## config.mk

```make
export PLATFORM = ihp-sg13g2
export DESIGN_NAME = vend_controller
export DESIGN_NICKNAME = d
export VERILOG_FILES = /design/src/rtl/vend_pkg.sv /design/src/rtl/edge_pulse.sv /design/src/rtl/vend_controller.sv
export SDC_FILE = /design/constraint.sdc
export NUM_CORES = 1
export LEC_CHECK = 0
export BUFFER_PORTS_ARGS = -buffer_cell sg13g2_buf_2
export CORE_ASPECT_RATIO = 1.1
export CORE_UTILIZATION = 40
export DETAILED_ROUTE_END_ITERATION = 7
export GPL_TIMING_DRIVEN = 0
export PLACE_DENSITY_LB_ADDON = 0.1
export SYNTH_ARGS = -nofsm -noshare
export SYNTH_HDL_FRONTEND = slang
export SYNTH_SLANG_ARGS = --single-unit
```

## constraint.sdc

```tcl
create_clock -name clk -period 1.1 [get_ports clk]
set_clock_uncertainty 0.2 [all_clocks]
set_input_delay 0 -clock clk [delete_from_list [all_inputs] [get_ports clk]]
set_output_delay 0 -clock clk [all_outputs]
set_load 0.05 [all_outputs]
```

## src/rtl/vend_pkg.sv

```systemverilog
// Shared encodings for the vending-machine session controller:
// session states, coin codes and purchase codes seen by the coin_memory datapath.
package vend_pkg;

    typedef enum logic [1:0] {
        ST_IDLE   = 2'b00,
        ST_INSERT = 2'b01,
        ST_HOLD   = 2'b10,
        ST_CHANGE = 2'b11
    } vend_state_t;

    localparam logic [2:0] COIN_NONE = 3'b000;
    localparam logic [2:0] COIN_1    = 3'b001;
    localparam logic [2:0] COIN_5    = 3'b010;
    localparam logic [2:0] COIN_10   = 3'b100;

    localparam logic [1:0] AB_NONE = 2'b00;
    localparam logic [1:0] AB_A    = 2'b10;
    localparam logic [1:0] AB_B    = 2'b01;

endpackage

```

## src/rtl/edge_pulse.sv

```systemverilog
// Registered rising-edge detector. WHOLE=1 treats the input as one vector
// (fires only when the previous sample was all zero); WHOLE=0 detects per bit.
module edge_pulse #(
    parameter int W     = 3,
    parameter bit WHOLE = 1'b0
) (
    input  logic         clk,
    input  logic         reset,
    input  logic [W-1:0] din,
    output logic [W-1:0] rise
);

    logic [W-1:0] cur_reg;
    logic [W-1:0] prev_reg;
    logic         armed_reg;

    // The first sample after reset release primes the history with itself, so a
    // level already high at release is not mistaken for a fresh edge.
    always_ff @(posedge clk or negedge reset) begin
        if (!reset) begin
            cur_reg   <= '0;
            prev_reg  <= '0;
            armed_reg <= 1'b0;
        end else begin
            cur_reg   <= din;
            prev_reg  <= armed_reg ? cur_reg : din;
            armed_reg <= 1'b1;
        end
    end

    genvar gi;
    generate
        if (WHOLE) begin : g_whole
            assign rise = (prev_reg == '0) ? cur_reg : '0;
        end else begin : g_bits
            for (gi = 0; gi < W; gi++) begin : g_bit
                assign rise[gi] = cur_reg[gi] & ~prev_reg[gi];
            end
        end
    endgenerate

endmodule

```

## src/rtl/vend_controller.sv

```systemverilog
// Session controller for the vending datapath: turns front-panel levels into
// single-cycle coin/purchase pulses, decides purchases and times out sessions.
module vend_controller
    import vend_pkg::*;
#(
    parameter int PRICE_A       = 25,
    parameter int PRICE_B       = 50,
    parameter int TIMEOUT       = 1000,
    parameter int CHANGE_CYCLES = 4
) (
    input  logic       clk,
    input  logic       reset,
    input  logic [2:0] coin_in,
    input  logic       sel_a,
    input  logic       sel_b,
    input  logic       finish,
    input  logic [7:0] left,
    input  logic       overflow,
    output logic [1:0] state,
    output logic [2:0] coin,
    output logic [1:0] ab,
    output logic       dispense_a,
    output logic       dispense_b,
    output logic       short,
    output logic       change_done
);

    localparam int TW = $clog2(TIMEOUT);
    localparam int CW = $clog2(CHANGE_CYCLES + 1);
    localparam logic [TW-1:0] T_LAST  = TW'(TIMEOUT - 1);
    localparam logic [CW-1:0] C_LAST  = CW'(CHANGE_CYCLES - 1);
    localparam logic [7:0]    PRICE_A8 = 8'(PRICE_A);
    localparam logic [7:0]    PRICE_B8 = 8'(PRICE_B);

    logic [2:0] coin_rise;
    logic [2:0] btn_rise;
    logic       ovf_reg;

    edge_pulse #(.W(3), .WHOLE(1'b1)) u_coin_edge (
        .clk   (clk),
        .reset (reset),
        .din   (coin_in),
        .rise  (coin_rise)
    );

    edge_pulse #(.W(3), .WHOLE(1'b0)) u_btn_edge (
        .clk   (clk),
        .reset (reset),
        .din   ({finish, sel_b, sel_a}),
        .rise  (btn_rise)
    );

    logic coin_ev, sel_a_ev, sel_b_ev, finish_ev;
    assign coin_ev   = $onehot(coin_rise);
    assign sel_a_ev  = btn_rise[0] & ~btn_rise[1];
    assign sel_b_ev  = btn_rise[1] & ~btn_rise[0];
    assign finish_ev = btn_rise[2];

    vend_state_t   state_reg, state_next;
    logic [2:0]    coin_reg, coin_next;
    logic [1:0]    ab_reg, ab_next;
    logic          disp_a_reg, disp_a_next;
    logic          disp_b_reg, disp_b_next;
    logic          short_reg, short_next;
    logic          done_reg, done_next;
    logic [TW-1:0] tcnt_reg, tcnt_next;
    logic [CW-1:0] ccnt_reg, ccnt_next;

    always_ff @(posedge clk or negedge reset) begin
        if (!reset) begin
            state_reg  <= ST_IDLE;
            coin_reg   <= COIN_NONE;
            ab_reg     <= AB_NONE;
            disp_a_reg <= 1'b0;
            disp_b_reg <= 1'b0;
            short_reg  <= 1'b0;
            done_reg   <= 1'b0;
            tcnt_reg   <= '0;
            ccnt_reg   <= '0;
            ovf_reg    <= 1'b0;
        end else begin
            state_reg  <= state_next;
            coin_reg   <= coin_next;
            ab_reg     <= ab_next;
            disp_a_reg <= disp_a_next;
            disp_b_reg <= disp_b_next;
            short_reg  <= short_next;
            done_reg   <= done_next;
            tcnt_reg   <= tcnt_next;
            ccnt_reg   <= ccnt_next;
            ovf_reg    <= overflow;
        end
    end

    always_comb begin
        state_next  = state_reg;
        coin_next   = COIN_NONE;
        ab_next     = AB_NONE;
        disp_a_next = 1'b0;
        disp_b_next = 1'b0;
        short_next  = 1'b0;
        tcnt_next   = '0;
        ccnt_next   = '0;
        case (state_reg)
            ST_IDLE: begin
                if (sel_a_ev || sel_b_ev) begin
                    short_next = 1'b1;
                end else if (coin_ev) begin
                    coin_next  = coin_rise;
                    state_next = ST_INSERT;
                end
            end
            ST_INSERT: begin
                // Priority: overflow, finish, select, coin, then timeout.
                if (ovf_reg) begin
                    state_next = ST_CHANGE;
                end else if (finish_ev) begin
                    state_next = (left == 8'd0) ? ST_IDLE : ST_CHANGE;
                end else if (sel_a_ev) begin
                    if (left >= PRICE_A8) begin
                        ab_next     = AB_A;
                        disp_a_next = 1'b1;
                        state_next  = ST_HOLD;
                    end else begin
                        short_next = 1'b1;
                    end
                end else if (sel_b_ev) begin
                    if (left >= PRICE_B8) begin
                        ab_next     = AB_B;
                        disp_b_next = 1'b1;
                        state_next  = ST_HOLD;
                    end else begin
                        short_next = 1'b1;
                    end
                end else if (coin_ev) begin
                    coin_next = coin_rise;
                end else if (tcnt_reg == T_LAST) begin
                    state_next = ST_CHANGE;
                end else begin
                    tcnt_next = tcnt_reg + TW'(1);
                end
            end
            ST_HOLD: begin
                state_next = ST_INSERT;
            end
            ST_CHANGE: begin
                if (ccnt_reg == C_LAST) begin
                    state_next = ST_IDLE;
                end else begin
                    ccnt_next = ccnt_reg + CW'(1);
                end
            end
            default: state_next = ST_IDLE;
        endcase
        // change_done is registered alongside the state that marks the last CHANGE cycle.
        done_next = (state_next == ST_CHANGE) && (ccnt_next == C_LAST);
    end

    assign state       = state_reg;
    assign coin        = coin_reg;
    assign ab          = ab_reg;
    assign dispense_a  = disp_a_reg;
    assign dispense_b  = disp_b_reg;
    assign short       = short_reg;
    assign change_done = done_reg;

endmodule

```

==> metrics.txt <==
gpl congestion ~0.46; final WL 5.00 mm; dpl cell area 0.00314 sq mm; Worst Hold Launch left[3]; Synth Register Bits 36; post-synthesis sequential area ratio between 60 and 70%; Cells after Synth 143; Metal4 wire len 91 um; wire length per cell 21.2 um; Setup crit end kind flip-flop; initial antenna violation count 0; CTS Sinks 36; commonest non-fill, non-tap cell in the layout buf_1; CP max FO 5; Tap Cells 0; DRT antenna net count 0; Comb pwr share between 10% and 20%; fin nets about 250; Syn Nets 160; sequential share of power roughly 60%; Clock power frac 20.5%; Clock Path Buffers 2; routed length on Metal2 a little over 3 mm; setup tns final -0.643 ns; die area 0.0143 sq mm; share of cells above drive strength 1 31.4%; max FFs per register 10; core area 0.00697 sq mm; # diodes 0; Die X about 120 um; Worst-Margin Slew 0.219 ns; later-pin clock latency in the skew report 0.23 ns; Final Hold Fails 0; post-synth cell types 31; Tot GR Track Use 5.23%; fin worst setup slack -0.0587 ns; Crit. Startpoint u_coin_edge.cur_reg[2]; FMAX 863 MHz; die height 124 um; VDD IR-drop max 4.32 mV; htree depth 3; pin count of the biggest net entering global routing 9; Avg Cell Area, Syn 19.9 sq um; Port-buffer cells 27; # IOs 28; uppermost layer routed Metal4; DR DRC count 0; Switch Pwr roughly 680 uW; WP data arrival 1.07 ns; Pwr Density 817 mW/mm^2; Min Hold Slack around 0.0060 ns; RSZ-0062 raised after global routing true; required time of the critical path 1.01 ns; critical path class reg -> reg; CTS buffer count 9; switch share 21.5%; vias in the first global route around 1,300; HPWL after DPL 3.31 mm; HP Class in -> reg; first-pass GRT wire length 8.09 mm; Pre-Repair DR Iteration Count 4; Root Driver buf_4; GR Overflow Total 0; FP Rows 23; CTS tree built; failing checks negative setup slack; Clock transition at path regs 0.04 ns; Finish-stage setup viols 15; internal power 2490 uW; Crit Reg-Reg Startpoint u_coin_edge.cur_reg[2]; Post-Synthesis Cell Area 0.00285 sq mm; minimum clock period 1.16 ns; Lkg Pwr 0.217 uW; Design Area, Final 0.00387 sq mm; ys flop type dfrbpq_1; crit path launch type flip-flop; Yosys warning count 1; Metal3 wire len 1.86 mm; Initial Utilization 40.9%; status finished with violations; Final Max Tran Viols 0; Max-Cap Viols 0; DR iter-0 viols 91; max-fanout violation count 0; P&R area growth vs syn 35.9%; Vias approximately 1,300; final worst-path cycle share 105%; DR vias/cell between 5 and 6; commonest non-fill, non-tap cells in the layout buf_1 (37), buf_2 (30), dfrbpq_1 (25); Slew headroom 91.3%
[cells in the mapped netlist, types with 2 or more instances]
master | instances | area (sq um)
nor2b_1 | 2 | 18.1
buf_1 | 3 | 21.8
inv_1 | 3 | 16.3
xor2_1 | 6 | 87.1
xnor2_1 | 5 | 72.6
and2_1 | 7 | 63.5
nor2_1 | 19 | 138
o21ai_1 | 10 | 90.7
or2_1 | 2 | 18.1
dfrbpq_1 | 36 | 1760
nand3_1 | 3 | 27.2
nor3_1 | 6 | 54.4
mux2_1 | 6 | 109
and4_1 | 2 | 29.0
nand4_1 | 4 | 43.5
and3_1 | 4 | 50.8
nand2_1 | 11 | 79.8
[cells by family (layout without fill, tap and decap cells)]
| group | count (synthesis) | after routing | share of synthesized area, % |
|---|---|---|---|
| other | 1 | 1 | 0.255 |
| AO/OA/AOI/OAI | 14 | 14 | 4.84 |
| multiplexers | 6 | 6 | 3.82 |
| AND/OR/NAND/NOR | 68 | 68 | 22.0 |
| flip-flops | 36 | 36 | 61.9 |
| buffers and inverters | 7 | 100 | 1.66 |
| XOR/XNOR | 11 | 11 | 5.60 |
[worst max-delay path: stages (launching register included)]
cell and delay (ns):
dfrbpq_2 0.20, o21ai_1 0.08, and2_1 0.10, o21ai_1 0.10, buf_1 0.11, nor3_2 0.13
and2_1 0.12
[power by group through the flow]
stage                     registers [uW]  logic, uW  clock network [uW]
final                               1960        560                 650
after global routing                1960        612                 747
after floorplan                     2070        190                   0
after detailed placement            2010        394                   0
after CTS                           1960        516                 666
after global placement              2000        381                   0
[timing repair]
action | 4_1_cts | 5_1_grt
endpoints found under the setup margin | 15 | 16
resized for setup | 18 | 13
pin swaps | 17 | 23
hold endpoints to repair | 20 | 3
setup buffers | 15 | 17
hold buffers | 15 | 1
[per-stage QoR]
stage | setup WS (ns) | std cells | total power [uW] | utilization [%]
detailed placement | -0.257 | 176 | 2400 | 45.1
global placement | -0.238 | 170 | 2380 | 44.5
finish | -0.0587 | 236 | 3170 | 55.6
global route | -0.153 | 236 | 3320 | 55.6
CTS | -0.0568 | 221 | 3140 | 53.6
floorplan | -0.118 | 143 | 2260 | -
[path summary, 6_finish.rpt]
check                                    to  slack (ns)  cells past startpoint
min in group asynchronous       tcnt_reg[3]        0.03                      3
worst max-delay path                coin[2]       -0.06                      6
worst max register to register      coin[2]       -0.06                      6
worst min register to register  change_done        0.09                      1
max in group asynchronous       tcnt_reg[7]        0.36                      3
worst min-delay path                  ab[0]       0.006                      4
[area by class of cell]
cell class / instances / area, sq um
timing repair buffer: 78 / 769
fill: 378 / 3100
multi-input combinational: 99 / 1100
tie: 1 / 7.26
clock buffer: 12 / 152
inverter: 3 / 16.3
buffer: 3 / 21.8
sequential: 36 / 1780
clock inverter: 4 / 21.8
[metal layers]
metal / up-vias / track usage (%)
Metal2: 559 / 14.8
Metal5: - / 0
Metal1: 693 / -
Metal3: 20 / 7.18
Metal4: 0 / 0
No activity file was read; power rests on OpenSTA's default activity.
